File: src/rtl/rr_grant_arbiter.sv
// Registered round-robin grant arbiter with a locked one-hot grant held until release.
// RR_GRANT_ARBITER_ROTATE_EN selects rotating priority; when undefined, the arbiter uses fixed lowest-index priority.
module rr_grant_arbiter #(
  parameter int unsigned WIDTH = 4
) (
  input  logic             clk_i,
  input  logic             reset_i,
  input  logic [WIDTH-1:0] req_i,
  input  logic             release_i,
  output logic [WIDTH-1:0] grant_o,
  output logic             busy_o,
  output logic [WIDTH-1:0] last_o
);

  typedef enum logic {
    IDLE = 1'b0,
    BUSY = 1'b1
  } state_e;

  state_e           state_q, state_d;
  logic [WIDTH-1:0] grant_q, grant_d;
  logic [WIDTH-1:0] last_q, last_d;
  logic [WIDTH-1:0] pick;

  // Isolates the lowest set bit with the two's-complement trick.
  function automatic logic [WIDTH-1:0] first_set(input logic [WIDTH-1:0] v);
    return v & (~v + WIDTH'(1));
  endfunction

`ifdef RR_GRANT_ARBITER_ROTATE_EN
  logic [WIDTH-1:0] last_shl;
  logic [WIDTH-1:0] hi_mask;
  logic [WIDTH-1:0] hi_req;

  // When last is the top bit, the shift truncates to 0, the mask becomes all ones, and the search wraps to index 0.
  assign last_shl = last_q << 1;
  assign hi_mask  = (last_shl - WIDTH'(1)) | last_q;
  assign hi_req   = req_i & ~hi_mask;
  assign pick     = (hi_req != '0) ? first_set(hi_req) : first_set(req_i);
`else
  assign pick = first_set(req_i);
`endif

  always_comb begin
    state_d = state_q;
    grant_d = grant_q;
    last_d  = last_q;
    case (state_q)
      IDLE: begin
        if (req_i != '0) begin
          grant_d = pick;
          state_d = BUSY;
        end
      end
      BUSY: begin
        if (release_i) begin
          grant_d = '0;
          last_d  = grant_q;
          state_d = IDLE;
        end
      end
      default: begin
        grant_d = '0;
        state_d = IDLE;
      end
    endcase
  end

  always_ff @(posedge clk_i) begin
    if (reset_i) begin
      state_q <= IDLE;
      grant_q <= '0;
      last_q  <= {1'b1, {(WIDTH-1){1'b0}}};
    end else begin
      state_q <= state_d;
      grant_q <= grant_d;
      last_q  <= last_d;
    end
  end

  assign grant_o = grant_q;
  assign busy_o  = (state_q == BUSY);
  assign last_o  = last_q;

endmodule

File: config.mk
export PLATFORM = asap7
export DESIGN_NAME = rr_grant_arbiter
export DESIGN_NICKNAME = d
export VERILOG_FILES = /design/src/rtl/rr_grant_arbiter.sv
export SDC_FILE = /design/constraint.sdc
export NUM_CORES = 1
export LEC_CHECK = 0
export ABC_AREA = 1
export BUFFER_PORTS_ARGS = -buffer_cell BUFx2_ASAP7_75t_R
export CAP_MARGIN = 30
export CORE_AREA = 1.2 1.2 5.3 5.5
export CORNER = TC
export DETAILED_ROUTE_END_ITERATION = 16
export DIE_AREA = 0 0 6.5 6.7
export PLACE_DENSITY_LB_ADDON = 0.3
export SLEW_MARGIN = 15
export SYNTH_ARGS = -nofsm -noshare
export SYNTH_HDL_FRONTEND = slang
export SYNTH_SLANG_ARGS = --single-unit
File: constraint.sdc
# times in ps, capacitances in fF
create_clock -name clk_i -period 490 [get_ports clk_i]
set_input_delay 98 -clock clk_i [delete_from_list [all_inputs] [get_ports clk_i]]
set_output_delay 98 -clock clk_i [all_outputs]
set_load 5 [all_outputs]
File: asap7_excerpts/config.mk
# Some lines of asap7/config.mk
# The design's config.mk overrides what is set with ?=.
export DONT_USE_CELLS          = *x1p*_ASAP7* *xp*_ASAP7*
export DONT_USE_CELLS          += SDF* ICG*
export IO_PLACER_H             ?= M4
export IO_PLACER_V             ?= M5
export PLACE_DENSITY ?= 0.60
export MIN_ROUTING_LAYER       ?= M2
export MIN_CLK_ROUTING_LAYER   ?= M4
export MAX_ROUTING_LAYER       ?= M7
File: asap7_excerpts/tech.lef
# Some lines of asap7/lef/asap7_tech_1x_201209.lef
LAYER M2
  TYPE ROUTING ;
  DIRECTION HORIZONTAL ;
  WIDTH 0.018 ;
  PITCH 0.045 0.036 ;
END M2
LAYER M3
  TYPE ROUTING ;
  DIRECTION VERTICAL ;
  PITCH 0.036 ;
  WIDTH 0.018 ;
END M3
LAYER M4
  TYPE ROUTING ;
  DIRECTION HORIZONTAL ;
  PITCH 0.048 ;
  WIDTH 0.024 ;
END M4
LAYER M5
  TYPE ROUTING ;
  DIRECTION VERTICAL ;
  PITCH 0.048 ;
  WIDTH 0.024 ;
END M5
LAYER M6
  TYPE ROUTING ;
  DIRECTION HORIZONTAL ;
  PITCH 0.064 ;
  WIDTH 0.032 ;
END M6
LAYER M7
  TYPE ROUTING ;
  DIRECTION VERTICAL ;
  PITCH 0.064 ;
  WIDTH 0.032 ;
  TYPE ROUTING ;
  DIRECTION VERTICAL ;
END M7
# Some lines of asap7/lef/asap7sc7p5t_28_R_1x_220121a.lef
SITE asap7sc7p5t
  CLASS CORE ;
  SIZE 0.054 BY 0.270 ;
END asap7sc7p5t
File: asap7_excerpts/setRC.tcl
# Some lines of asap7/setRC.tcl
# Resistance in kohm and capacitance in fF, per um of wire. Final timing uses extracted values instead.
set_layer_rc -layer M2 -resistance 4.62311E-02 -capacitance 1.84542E-01
set_layer_rc -layer M3 -resistance 3.63251E-02 -capacitance 1.53955E-01
set_layer_rc -layer M4 -resistance 2.03083E-02 -capacitance 1.89434E-01
set_layer_rc -layer M5 -resistance 1.93005E-02 -capacitance 1.71593E-01
set_layer_rc -layer M6 -resistance 1.18619E-02 -capacitance 1.76146E-01
set_layer_rc -layer M7 -resistance 1.25311E-02 -capacitance 1.47030E-01
set_wire_rc -signal -resistance 3.23151E-02 -capacitance 1.73323E-01
set_wire_rc -clock -resistance 5.13971E-02 -capacitance 1.44549E-01
File: asap7_excerpts/cells.lib
/* An excerpt, not the whole library; the values are those that the flow read. Cells: for some kinds
   of gate, the type with the most instances after synthesis (run 1). It also covers part of the
   worst setup path after synthesis (run 1). Delay tables are given for some arcs of that path, cut
   to the rows and columns near its slews and loads. Of an arc's conditions, only those that set its
   delay on the path are kept. Further tables are examples, with their first few index points only.
   Units and nominal conditions, the same in each file, are given once. Everything else is left out.
   */
/* asap7/lib/NLDM/asap7sc7p5t_AO_RVT_TT_nldm_211120.lib.gz */
library (asap7sc7p5t_AO_RVT_TT_nldm_211120) {
  delay_model : table_lookup;
  capacitive_load_unit (1,ff);
  leakage_power_unit : "1pW";
  time_unit : "1ps";
  voltage_unit : "1V";
  input_threshold_pct_fall : 50;
  input_threshold_pct_rise : 50;
  nom_temperature : 25;
  nom_voltage : 0.7;
  output_threshold_pct_fall : 50;
  output_threshold_pct_rise : 50;
  slew_lower_threshold_pct_fall : 10;
  slew_lower_threshold_pct_rise : 10;
  slew_upper_threshold_pct_fall : 90;
  slew_upper_threshold_pct_rise : 90;
  operating_conditions (PVT_0P7V_25C) {
    process : 1;
    temperature : 25;
    voltage : 0.7;
  }
  lu_table_template (delay_template_7x7_x1) {
    variable_1 : input_net_transition;
    variable_2 : total_output_net_capacitance;
  }
  cell (AOI21x1_ASAP7_75t_R) {
    area : 0.11664;
    pin (Y) {
      direction : output;
      function : "(!A1 * !B) + (!A2 * !B)";
      timing () {
        related_pin : "A2";
        timing_sense : negative_unate;
        timing_type : combinational;
        cell_rise (delay_template_7x7_x1) {
          index_1 ("5, 10, 20");
          index_2 ("0.36, 0.72, 1.44");
          values ( \
            "8.81627, 10.2534, 13.0825", \
            "10.205, 11.6247, 14.4887", \
            "12.4691, 14.1163, 17.1697" \
          );
        }
      }
      timing () {
        related_pin : "B";
        timing_sense : negative_unate;
        timing_type : combinational;
        when : "(A1 * !A2)";
        cell_rise (delay_template_7x7_x1) {
          index_1 ("10, 20");
          index_2 ("1.44, 2.88, 5.76");
          values ( \
            "14.7002, 20.4118, 31.6265", \
            "17.9231, 23.5692, 34.8207" \
          );
        }
      }
    }
    pin (A1) {
      direction : input;
      capacitance : 1.11252;
      rise_capacitance : 1.09883;
      fall_capacitance : 1.11252;
    }
    pin (A2) {
      direction : input;
      capacitance : 0.963289;
      rise_capacitance : 0.963289;
      fall_capacitance : 0.962465;
    }
    pin (B) {
      direction : input;
      capacitance : 1.13437;
      rise_capacitance : 1.13437;
      fall_capacitance : 1.1324;
    }
  }
}
/* asap7/lib/NLDM/asap7sc7p5t_INVBUF_RVT_TT_nldm_220122.lib.gz */
library (asap7sc7p5t_INVBUF_RVT_TT_nldm_211120) {
  lu_table_template (delay_template_7x7_x1) {
    variable_1 : input_net_transition;
    variable_2 : total_output_net_capacitance;
  }
  cell (INVx1_ASAP7_75t_R) {
    area : 0.04374;
    leakage_power () {
      value : 51.1588;
    }
    pin (Y) {
      direction : output;
      function : "!A";
    }
    pin (A) {
      direction : input;
      capacitance : 0.619928;
      rise_capacitance : 0.619928;
      fall_capacitance : 0.619647;
    }
  }
  cell (INVx4_ASAP7_75t_R) {
    area : 0.08748;
    pin (Y) {
      direction : output;
      function : "!A";
      timing () {
        related_pin : "A";
        timing_sense : negative_unate;
        timing_type : combinational;
        cell_fall (delay_template_7x7_x1) {
          index_1 ("20, 40, 80");
          index_2 ("2.88, 5.76, 11.52");
          values ( \
            "9.68742, 13.0611, 18.2537", \
            "12.6876, 17.405, 24.3913", \
            "16.5167, 23.0462, 32.7445" \
          );
        }
      }
    }
    pin (A) {
      direction : input;
      capacitance : 2.33645;
      rise_capacitance : 2.3361;
      fall_capacitance : 2.33645;
    }
  }
  cell (INVx5_ASAP7_75t_R) {
    area : 0.10206;
    pin (Y) {
      direction : output;
      function : "!A";
      timing () {
        related_pin : "A";
        timing_sense : negative_unate;
        timing_type : combinational;
        cell_fall (delay_template_7x7_x1) {
          index_1 ("40, 80");
          index_2 ("2.88, 5.76, 11.52, 23.04");
          values ( \
            "11.7272, 15.7942, 21.9666, 31.1393", \
            "15.1485, 20.7386, 29.2722, 41.9583" \
          );
        }
      }
    }
    pin (A) {
      direction : input;
      capacitance : 2.90749;
      rise_capacitance : 2.90695;
      fall_capacitance : 2.90749;
    }
  }
}
/* asap7/lib/NLDM/asap7sc7p5t_OA_RVT_TT_nldm_211120.lib.gz */
library (asap7sc7p5t_OA_RVT_TT_nldm_211120) {
  cell (OA21x2_ASAP7_75t_R) {
    area : 0.10206;
    leakage_power () {
      value : 177.822;
    }
    pin (Y) {
      direction : output;
      function : "(A1 * B) + (A2 * B)";
    }
    pin (A1) {
      direction : input;
      capacitance : 0.554684;
      rise_capacitance : 0.547145;
      fall_capacitance : 0.554684;
    }
    pin (A2) {
      direction : input;
      capacitance : 0.584891;
      rise_capacitance : 0.583924;
      fall_capacitance : 0.584891;
    }
    pin (B) {
      direction : input;
      capacitance : 0.572654;
      rise_capacitance : 0.572654;
      fall_capacitance : 0.565111;
    }
  }
}
/* asap7/lib/NLDM/asap7sc7p5t_SEQ_RVT_TT_nldm_220123.lib */
library (asap7sc7p5t_SEQ_RVT_TT_nldm_220123) {
  lu_table_template (delay_template_7x7) {
    variable_1 : input_net_transition;
    variable_2 : total_output_net_capacitance;
  }
  power_lut_template (passive_power_template_7x1) {
    variable_1 : input_transition_time;
  }
  cell (DFFHQNx1_ASAP7_75t_R) {
    area : 0.2916;
    leakage_power () {
      value : 229.737;
    }
    pin (QN) {
      direction : output;
      function : "IQN";
      timing () {
        related_pin : "CLK";
        timing_sense : non_unate;
        timing_type : rising_edge;
        cell_rise (delay_template_7x7) {
          index_1 ("5, 10");
          index_2 ("2.88, 5.76, 11.52, 23.04");
          values ( \
            "59.6949, 73.0025, 96.6372, 142.289", \
            "61.4278, 74.7336, 98.3684, 144.016" \
          );
        }
      }
    }
    pin (CLK) {
      direction : input;
      capacitance : 0.474736;
      rise_capacitance : 0.474467;
      fall_capacitance : 0.474736;
      internal_power () {
        when : "(!D * !QN)";
        fall_power (passive_power_template_7x1) {
          index_1 ("5, 10, 20");
          values ( \
            "0.573837, 0.570405, 0.564506" \
          );
        }
      }
    }
    pin (D) {
      direction : input;
      capacitance : 0.558822;
      rise_capacitance : 0.558822;
      fall_capacitance : 0.555706;
    }
    ff (IQN,IQNN) {
      clocked_on : "CLK";
      next_state : "!D";
    }
  }
}
/* asap7/lib/NLDM/asap7sc7p5t_SIMPLE_RVT_TT_nldm_211120.lib.gz */
library (asap7sc7p5t_SIMPLE_RVT_TT_nldm_211120) {
  lu_table_template (delay_template_7x7_x1) {
    variable_1 : input_net_transition;
    variable_2 : total_output_net_capacitance;
  }
  cell (NAND2x1_ASAP7_75t_R) {
    area : 0.08748;
    leakage_power () {
      value : 91.2355;
    }
    pin (Y) {
      direction : output;
      function : "(!A) + (!B)";
    }
    pin (A) {
      direction : input;
      capacitance : 0.990183;
      rise_capacitance : 0.990183;
      fall_capacitance : 0.953971;
    }
    pin (B) {
      direction : input;
      capacitance : 0.990331;
      rise_capacitance : 0.988843;
      fall_capacitance : 0.990331;
    }
  }
  cell (NAND2x2_ASAP7_75t_R) {
    area : 0.1458;
    pin (Y) {
      direction : output;
      function : "(!A) + (!B)";
      timing () {
        related_pin : "B";
        timing_sense : negative_unate;
        timing_type : combinational;
        cell_rise (delay_template_7x7_x1) {
          index_1 ("10, 20, 40");
          index_2 ("2.88, 5.76");
          values ( \
            "13.3457, 19.2224", \
            "16.9193, 22.8014", \
            "22.6464, 30.0821" \
          );
        }
      }
    }
    pin (A) {
      direction : input;
      capacitance : 1.92205;
      rise_capacitance : 1.92205;
      fall_capacitance : 1.84754;
    }
    pin (B) {
      direction : input;
      capacitance : 2.03952;
      rise_capacitance : 2.03814;
      fall_capacitance : 2.03952;
    }
  }
}
**Yosys cells after proc, flatten, opt, wreduce, memory -nomap -nowiden**

Cells that the tools add are included.
W data, S select, Z words.

- $add $sub $neg: 1
- Reductions and logical operators: 3
- Bitwise logic cells: 3
- Mux-type cells: 6
- Equality and inequality tests: 2

Operator list:

| operator | number |
|---|---|
| $mux W4 | 2 |
| $pmux W4 S2 | 1 |
| $add A4 B1 Y4 const B | 1 |
| $and A4 B4 Y4 | 1 |
| $ne A2 B2 Y1 const B | 2 |
| $not A4 Y4 | 1 |
| $reduce_and A2 Y1 | 2 |
| $reduce_bool A4 Y1 | 1 |
| $mux W1 | 2 |
| $pmux W1 S2 | 1 |
| $not A1 Y1 | 1 |

- Word-level logic and storage cells: 18
- Output and inout bits: 9
- Register bits: 9

**Depth between registers and ports, before layout**

Gate-level depths: netlist (run 1).

- Word-level depth: 5
- Gate-level depth with buffers: 6

**Worst setup path after synthesis (run 1)**

OpenSTA, ideal clock, no wires.

- Path kind: register to register
- Start point: register state_q (netlist: busy_o)
- End point: register grant_q[0] (netlist: grant_o[0])
- Buffers on the path: 0
- Data required time: 469.3 ps
- Setup slack: 287.1 ps
- Period minus slack after synthesis: 202.9 ps
- Stages on the path, launching flop included: 7
- Arrival time: 182.3 ps
- Cells stage by stage: DFFHQNx1 INVx5 NAND2x2 INVx4 AOI21x1 NAND2x1 AOI21x1

- Cells in the longest elaborated chain, start to end: 3
- Elaborated cells on any way between the ends: 5

Ends and longest elaborated chain:

| what | RTL line | source |
|---|---|---|
| start: declaration | 20 | `state_e state_q, state_d;` |
| start signal: assignment | 75 | `state_q <= state_d;` |
| $not A1 Y1 | -- |  |
| $ne A2 B2 Y1 (no source line) | -- |  |
| $reduce_and A2 Y1 (no source line) | -- |  |
| end signal: assignment | 76 | `grant_q <= grant_d;` |
| end: declaration | 21 | `logic [WIDTH-1:0] grant_q, grant_d;` |

Parallel ways exist; a longest one is shown, timed or not.
A chain may end at the register's enable or synchronous reset.

**Final worst setup path (run 1)**

- Start point: register state_q (netlist: busy_o)
- End point: output busy_o

RTL lines:

| what | RTL line | source |
|---|---|---|
| end: declaration | 11 | `output logic busy_o,` |

No word-level cell between the ends.

**Use of the excerpt's cells after synthesis (run 1)**

Instances and area:

| cell type | number | area of all instances (µm²) |
|---|---|---|
| INVx1 | 12 | 0.525 |
| DFFHQNx1 | 9 | 2.624 |
| NAND2x1 | 7 | 0.612 |
| OA21x2 | 6 | 0.612 |
| AOI21x1 | 5 | 0.583 |
| NAND2x2 | 1 | 0.146 |
| INVx5 | 1 | 0.102 |
| INVx4 | 1 | 0.087 |
| other types (6) | 9 | 0.860 |
| all cells | 51 | 6.153 |

**Cell delays on the worst setup path before layout (run 1)**

OpenSTA, ideal clock, no wires.

- Path kind: register to register
- Clock arrival at the launching flip-flop: 0.0 ps

Arc by arc:

| cell type | arc | edges | input slew (ps) | load (fF) | arc delay (ps) |
|---|---|---|---|---|---|
| DFFHQNx1 | CLK to QN | rise to rise | 0.0 | 5.99 | 72.2 |
| INVx5 | A to Y | rise to fall | 62.6 | 8.70 | 22.4 |
| NAND2x2 | B to Y | fall to rise | 25.5 | 4.94 | 23.0 |
| INVx4 | A to Y | rise to fall | 28.6 | 3.46 | 11.8 |
| AOI21x1 | B to Y | fall to rise | 12.6 | 3.96 | 25.4 |
| NAND2x1 | B to Y | rise to fall | 45.2 | 0.96 | 14.7 |
| AOI21x1 | A2 to Y | fall to rise | 17.3 | 0.56 | 12.7 |

- Arrival time: 182.3 ps
- Data required time: 469.3 ps
- Setup slack: 287.1 ps

==> run metrics, run 1 <==
Max Cap Viol 0; DR WL/cell 0.980 um; antenna viol nets, final 0; Resized Gates After CTS 0; post-synthesis sequential area ratio 42.7%; CP Capture Type output pin; CTS buffer count 3; HP Class reg2reg; Max clock buf depth 2; RePlAce Congestion 0.448; minimum setup slack among reg-to-reg paths 288 ps; part of the power in registers 47.9%; # rows 15; worst-case reg-to-reg path depth 6; Combinational Power Share 21.3%; pwr dens 6030 nW/um2; hold depth 2; Rel. slew slack 78.7%; clock latency at the later pin of the worst-skew pair 38 ps; cell-by-cell trace of the critical path INVx5, BUFx2; WP data required 392 ps; Routed WL 97 um; P_sw 0.0144 mW; DR iter-0 viols 8; worst setup path class reg2out; die width 6.50 um; Setup Viol. Count Final 0; worst-case clock skew 1.69 ps; Worst Path Arrival 167 ps; critical path peak fanout 5; Synth area leaders DFFHQNx1 43%, NAND2x1 10%, OA21x2 10%; M2 Routed Length 42 um; Area growth, synth to finish 34.8%; Fill cells 106; Storage cell area 2.62 um2; largest net degree at the start of global routing 7; die area 43.6 um2; H-tree Lvls 1; vias in the first global route 434; Mapped Area 6.15 um2; Detailed Routing Iterations Pass 1 2; M4 wire length 8 um; diode count 0; core area 16.4 um2; slew of the pin with the lowest slew margin 68.1 ps; clock transition at the registers of the reported paths 17 ps; HPWL Detailed 83.2 um; Final nets 77; clock power share 30.8%; Switching Share 28.7%; status finished, final reports clean; static leakage 6.66 nW; Fin Hold WS 67.2 ps; slowest cell on the critical path DFFHQNx1; DR vias 422; IO buf count 15; fmax 3.77 GHz; Die Ht 6.70 um; Worst VDD drop 1.36 mV; area leader, netlist DFFHQNx1; Final Hold Viols 0; post-DR vias/cell 4.26; TritonCTS clock tree done; Syn Nets 58; grt total ovfl 0; fin crit share 54.1%; Yosys Warn Count 1; Netlist cell types 14; post-layout min period 265 ps; Initial Util 37.5%; design internal power 0.0356 mW; Post-Syn Area per Cell 0.121 um2; # DRC 0; final-report max-slew violation count 0; wire length on M3 38 um; share of cells above drive strength 1 43.5%; #FFs+latches synth 9; Hold-fix buffers, CTS 0; Post-CTS Setup Bufs 0; first-pass GRT wire length 174 um; CP startpoint kind flop; RSZ-0062 raised after global routing false; max incr delay on CP 79 ps; Post-Syn Instances 51; area of the multi-input gates 2.70 um2; CTS Root Cell BUFx2; TNS Setup 0 ps; IO Count 16; total track usage 3.30%; share of the synthesized area in the top cell type 42.7%; Num Clock Sinks 9
-- registers in the layout, indices dropped and copies added (netlist names) --
| name | count |
|---|---|
| busy_o | 1 |
| grant_o | 4 |
| last_o | 4 |
-- power by group through the flow --
| stage | registers (mW) | logic [mW] | clock network, mW |
|---|---|---|---|
| finish | 0.0240 | 0.0106 | 0.0154 |
| global route | 0.0240 | 0.0113 | 0.0166 |
| CTS | 0.0240 | 0.0108 | 0.0156 |
| detailed placement | 0.0247 | 0.0108 | 0 |
| global placement | 0.0247 | 0.0108 | 0 |
| floorplan | 0.0247 | 0.00802 | 0 |
-- cell usage in the layout, fill, tap and decap left out, types with 2 or more instances in the layout --
cell      synthesis  layout
BUFx2             0      19
INVx1            12      12
DFFHQNx1          9       9
NAND2x1           7       7
OA21x2            6       6
AOI21x1           5       5
OR3x1             2       2
NOR2x1            2       2
AO21x1            2       2
-- Yosys cell counts --
cell type	n
OA211x2	1
AOI21x1	5
OR3x1	2
OA21x2	6
BUFx5	1
INVx1	12
AO21x1	2
DFFHQNx1	9
OR3x2	1
NAND2x1	7
INVx4	1
NAND2x2	1
INVx5	1
NOR2x1	2
-- cell type report --
class	instances	share of cell area, %
repair buffers	15	13.2
well taps	30	10.5
multi-input cells	27	32.5
inverters	14	8.61
clock buffers	4	3.51
flip-flops and latches	9	31.6
-- critical path, delay by kind of cell, from the launching register on --
kind / cells / cell delay (ps)
buffers and inverters: 2 / 49
DFF: 1 / 79
-- path summary, 6_finish.rpt --
check / from / endpoint
hold / removal: last_o[2] / last_o[2]
setup reg to reg: busy_o / grant_o[2]
setup / recovery: busy_o / busy_o
hold reg to reg: last_o[2] / last_o[2]
-- per-stage QoR --
stage               utilization [%]  setup slack [ps]  power (mW)  instance area [um2]  std cells
finish                         50.6               225      0.0500                 8.30         99
global route                   50.6               218      0.0519                 8.30         99
CTS                            50.6               224      0.0503                 8.30         99
detailed placement             48.8               262      0.0354                 8.00         95
global placement               48.8               263      0.0355                 8.00         95
floorplan                         -               287      0.0327                 6.15         51
-- cell families (layout without fill, tap and decap cells) --
logic type	Yosys count	count (layout)	synth area share, %
AND/OR/NAND/NOR	13	13	19.7
AO/OA/AOI/OAI	14	14	24.2
flip-flops	9	9	42.7
buffers and inverters	15	33	13.5
-- routing by layer --
layer  GRT usage (%)  share of wire (%)  vias up
M5              2.67                8.2        0
M2              7.09                 43      198
M6                 0                  0        0
M1                 -                  -      191
M7                 0                  0        -
M3              5.18                 39       23
M4              1.55                8.2       10
(Power assumes the default switching activity.)
==> inputs of run 2 (changes only) <==
ABC_AREA = 0   (was 1)
clock period = 280 ps   (was 490 ps; I/O delays follow)
==> run metrics, run 2 <==
grt total ovfl 0; vias in the first global route 543; CP startpoint kind flop; Max clock buf depth 2; Storage cell area 2.62 um2; Area growth, synth to finish 26.0%; core area 16.4 um2; Fill cells 105; DR iter-0 viols 28; Routed WL 128 um; IO Count 16; final-report max-slew violation count 0; IO buf count 15; Mapped Area 7.12 um2; Final Hold Viols 0; H-tree Lvls 1; fraction of registers with async set/reset 0%; top-count cell post-synth INVx1; Finished Layout Cells 103; slew of the pin with the lowest slew margin 129 ps; CTS Root Cell BUFx2; fin crit share 90.7%; #FFs+latches synth 9; worst-case clock skew 2.82 ps; die width 6.50 um; Total Power 0.0905 mW; largest net degree at the start of global routing 10; HP Class in2reg; Synth area leaders DFFHQNx1 37%, NOR2x1 7.4%, INVx1 6.8%; HPWL Detailed 103 um; cell-by-cell trace of the critical path INVx11, BUFx2; commonest cells in the netlist 11 x INVx1, 9 x DFFHQNx1, 6 x NOR2x1; Worst Path Arrival 198 ps; DR WL/cell 1.24 um; Die Ht 6.70 um; Post-synth top flop DFFHQNx1; clock latency at the later pin of the worst-skew pair 39 ps; largest delay contributor family on the critical path flip-flops; RSZ-0062 raised after global routing false; antenna viol nets, final 0; WP data required 224 ps; Detailed Routing Iterations Pass 1 3; M2 Routed Length 56 um; Yosys Warn Count 1; Buf/Inv on CP 2; Final nets 81; Netlist cell types 24; TNS Setup 0 ps; critical path peak fanout 9; status finished, final reports clean; total track usage 4.14%; die area 43.6 um2; clock transition at the registers of the reported paths 19 ps; first-pass GRT wire length 222 um; area leader, netlist DFFHQNx1; max incr delay on CP 107 ps; Setup Viol. Count Final 0; Rel. slew slack 59.7%; # rows 15; DR vias 547; CP Capture Type output pin; post-layout min period 254 ps; Resized Gates After CTS 0; most common cell after layout, fill and taps aside BUFx2; Hold-fix buffers, CTS 0; pwr dens 10,100 nW/um2; worst setup path class reg2out; M4 wire length 11 um; Max Cap Viol 0; Post-CTS Setup Bufs 0; slowest cell on the critical path DFFHQNx1; Post-Syn Instances 56; TritonCTS clock tree done; RePlAce Congestion 0.456; Syn Nets 63; post-DR vias/cell 5.31; Num Clock Sinks 9; static leakage 7.38 nW; area of the multi-input gates 3.32 um2; share of cells above drive strength 1 45.2%; diode count 0; share of the synthesized area in the top cell type 36.9%; Post-Syn Area per Cell 0.127 um2; most frequent cells in the layout 19 x BUFx2, 11 x INVx1, 9 x DFFHQNx1; CTS buffer count 3; Worst VDD drop 2.29 mV; Initial Util 43.4%; Fin Hold WS 30.3 ps; wire length on M3 53 um; placed cell count 99; fmax 3.94 GHz; post-synthesis sequential area ratio 36.9%; # DRC 0
## run 2: kinds of logic (layout without fill, tap and decap cells)
kind of cell	after synthesis	in the layout	synth area share (%)
compound gates	15	15	23.2
simple gates	17	17	23.6
flops	9	9	36.9
buf+inv	15	32	16.4
## run 2: worst paths after layout
kind / start / to / slack (ps) / cells after the start
hold reg to reg: grant_o[0] / grant_o[0] / 70 / 2
hold / removal: reset_i / grant_o[0] / 30 / 2
setup / recovery: busy_o / busy_o / 26 / 2
setup reg to reg: busy_o / grant_o[1] / 72 / 3
## run 2: stage by stage
step / worst slack (ps) / utilization, % / instance area [um2]
3_5_place_dp: 70.7 / 52.9 / 8.68
2_1_floorplan: 106 / - / 7.12
4_1_cts: 27.5 / 54.7 / 8.97
3_3_place_gp: 71.1 / 52.9 / 8.68
6_report: 26.2 / 54.7 / 8.97
5_1_grt: 20.8 / 54.7 / 8.97
## run 2: area by class of cell
class | count | area share, %
multi-input combinational | 32 | 37.1
sequential | 9 | 29.3
timing repair buffer | 16 | 13.2
tap | 30 | 9.76
inverter | 12 | 7.48
clock buffer | 4 | 3.25
## run 2: metal layers
metal | track usage, % | up-vias | share of wire [%]
M1 | - | 224 | -
M2 | 9.08 | 288 | 44
M3 | 6.86 | 26 | 41
M4 | 2.52 | 9 | 8.6
M5 | 2.06 | 0 | 5.5
M6 | 0 | 0 | 0
M7 | 0 | - | 0
## run 2: power breakdown
group	internal (mW)	total [mW]	switching [mW]
clock	0.0144	0.0280	0.0135
combinational	0.00837	0.0198	0.0114
sequential	0.0405	0.0428	0.00229
==> inputs of run 3 (changes only) <==
clock period = 243 ps   (was 280 ps; I/O delays follow)
==> run metrics, run 3 (synthesis results as in run 2) <==
fin crit share 90.5%; Routed WL 123 um; core area 16.4 um2; status finished, final reports clean; Max clock buf depth 2; HPWL Detailed 101 um; post-layout min period 220 ps; slew of the pin with the lowest slew margin 50.2 ps; M3 Use GR 6.17%; Worst VDD drop 2.80 mV; largest net degree at the start of global routing 11; vias in the first global route 532; Util after Layout 54.7%; Worst Path Arrival 171 ps; Hold-fix buffers, CTS 0; DR WL/cell 1.19 um; M2 usage 8.93%; total track usage 4.07%; Die Ht 6.70 um; Buf/Inv on CP 3; diode count 0; most common cell after layout, fill and taps aside BUFx2; CP startpoint kind flop; Detailed Routing Iterations Pass 1 2; max incr delay on CP 51 ps; IO buf count 15; first-pass GRT wire length 214 um; grt total ovfl 0; Max Cap Viol 0; minimum setup slack among reg-to-reg paths 68 ps; Final nets 81; CP Capture Type output pin; CTS Root Cell BUFx2; Initial Util 43.4%; IO Count 16; fmax 4.55 GHz; RSZ-0062 raised after global routing false; clock latency at the later pin of the worst-skew pair 39 ps; die width 6.50 um; slowest cell on the critical path DFFHQNx1; Post-CTS Setup Bufs 0; critical path peak fanout 10; worst setup path class reg2out; DR vias 544; post-DR vias/cell 5.28; worst-case clock skew 1.99 ps; CTS buffer count 3; Final Hold Viols 0; HP Class in2reg; TritonCTS clock tree done; static leakage 7.38 nW; WP data required 194 ps; Setup Viol. Count Final 0; RePlAce Congestion 0.451; H-tree Lvls 1; TNS Setup 0 ps; most crowded layer after global routing M2; final-report max-slew violation count 0; most frequent cells in the layout 19 x BUFx2, 11 x INVx1, 9 x DFFHQNx1; Num Clock Sinks 9; Rel. slew slack 84.3%; cell-by-cell trace of the critical path BUFx3, INVx11, BUFx2; Fill cells 95; clock transition at the registers of the reported paths 18 ps; largest delay contributor family on the critical path buffers and inverters; M4 Use GR 2.33%; antenna viol nets, final 0; Area growth, synth to finish 26.0%; # DRC 0; die area 43.6 um2; Resized Gates After CTS 0; share of cells above drive strength 1 45.2%; # rows 15; pwr dens 11,600 nW/um2; DR iter-0 viols 13
==> run 3: cell counts in the layout (fill, tap and decap cells not counted) <==
No cell type changed its count.
==> run 3: report_power, final <==
part           leakage (nW)  switching (mW)  total (mW)  internal (mW)
combinational          5.10          0.0150      0.0244        0.00939
clock                 0.273          0.0154      0.0320         0.0166
sequential             2.01        0.000791      0.0475         0.0467
==> run 3: final timing paths <==
check                                start         end  depth (start not counted)
worst max-delay path                busy_o      busy_o                          3
worst max register to register      busy_o  grant_o[3]                          3
worst min register to register  grant_o[0]  grant_o[0]                          2
worst min-delay path               reset_i  grant_o[0]                          2
==> run 3: per-layer routing <==
metal	part of all wire [%]	wire, um	up-vias
M1	-	-	224
M2	41	51	263
M3	37	46	46
M4	14	17	11
M5	6.5	8	0
M6	0	0	0
M7	0	0	-
==> run 3: cell type report <==
class                   instances  area, um2  share of cell area [%]
repair buffers                 16       1.18                    13.2
inverters                      12      0.671                    7.48
well taps                      30      0.875                    9.76
clock buffers                   4      0.292                    3.25
multi-input cells              32       3.32                    37.1
flip-flops and latches          9       2.62                    29.3
==> run 3: metrics by stage <==
stage,hold slack [ps],std cells,total power [mW],setup slack (ps),instance area [um2]
floorplan,43.3,56,0.0692,68.9,7.12
finish,22.8,103,0.104,23.2,8.97
global placement,66.9,99,0.0735,60.1,8.68
CTS,22.9,103,0.104,23.9,8.97
global route,22.1,103,0.107,17.5,8.97
detailed placement,66.6,99,0.0736,58.2,8.68
==> run 3: worst register-to-register path, delay by kind of cell, from the launching register on <==
| kind | cells | stage delay, ps |
|---|---|---|
| and+or+nand+nor | 1 | 44 |
| AOI/OAI and AO/OA | 1 | 31 |
| buffers and inverters | 1 | 37 |
| DFF | 1 | 51 |
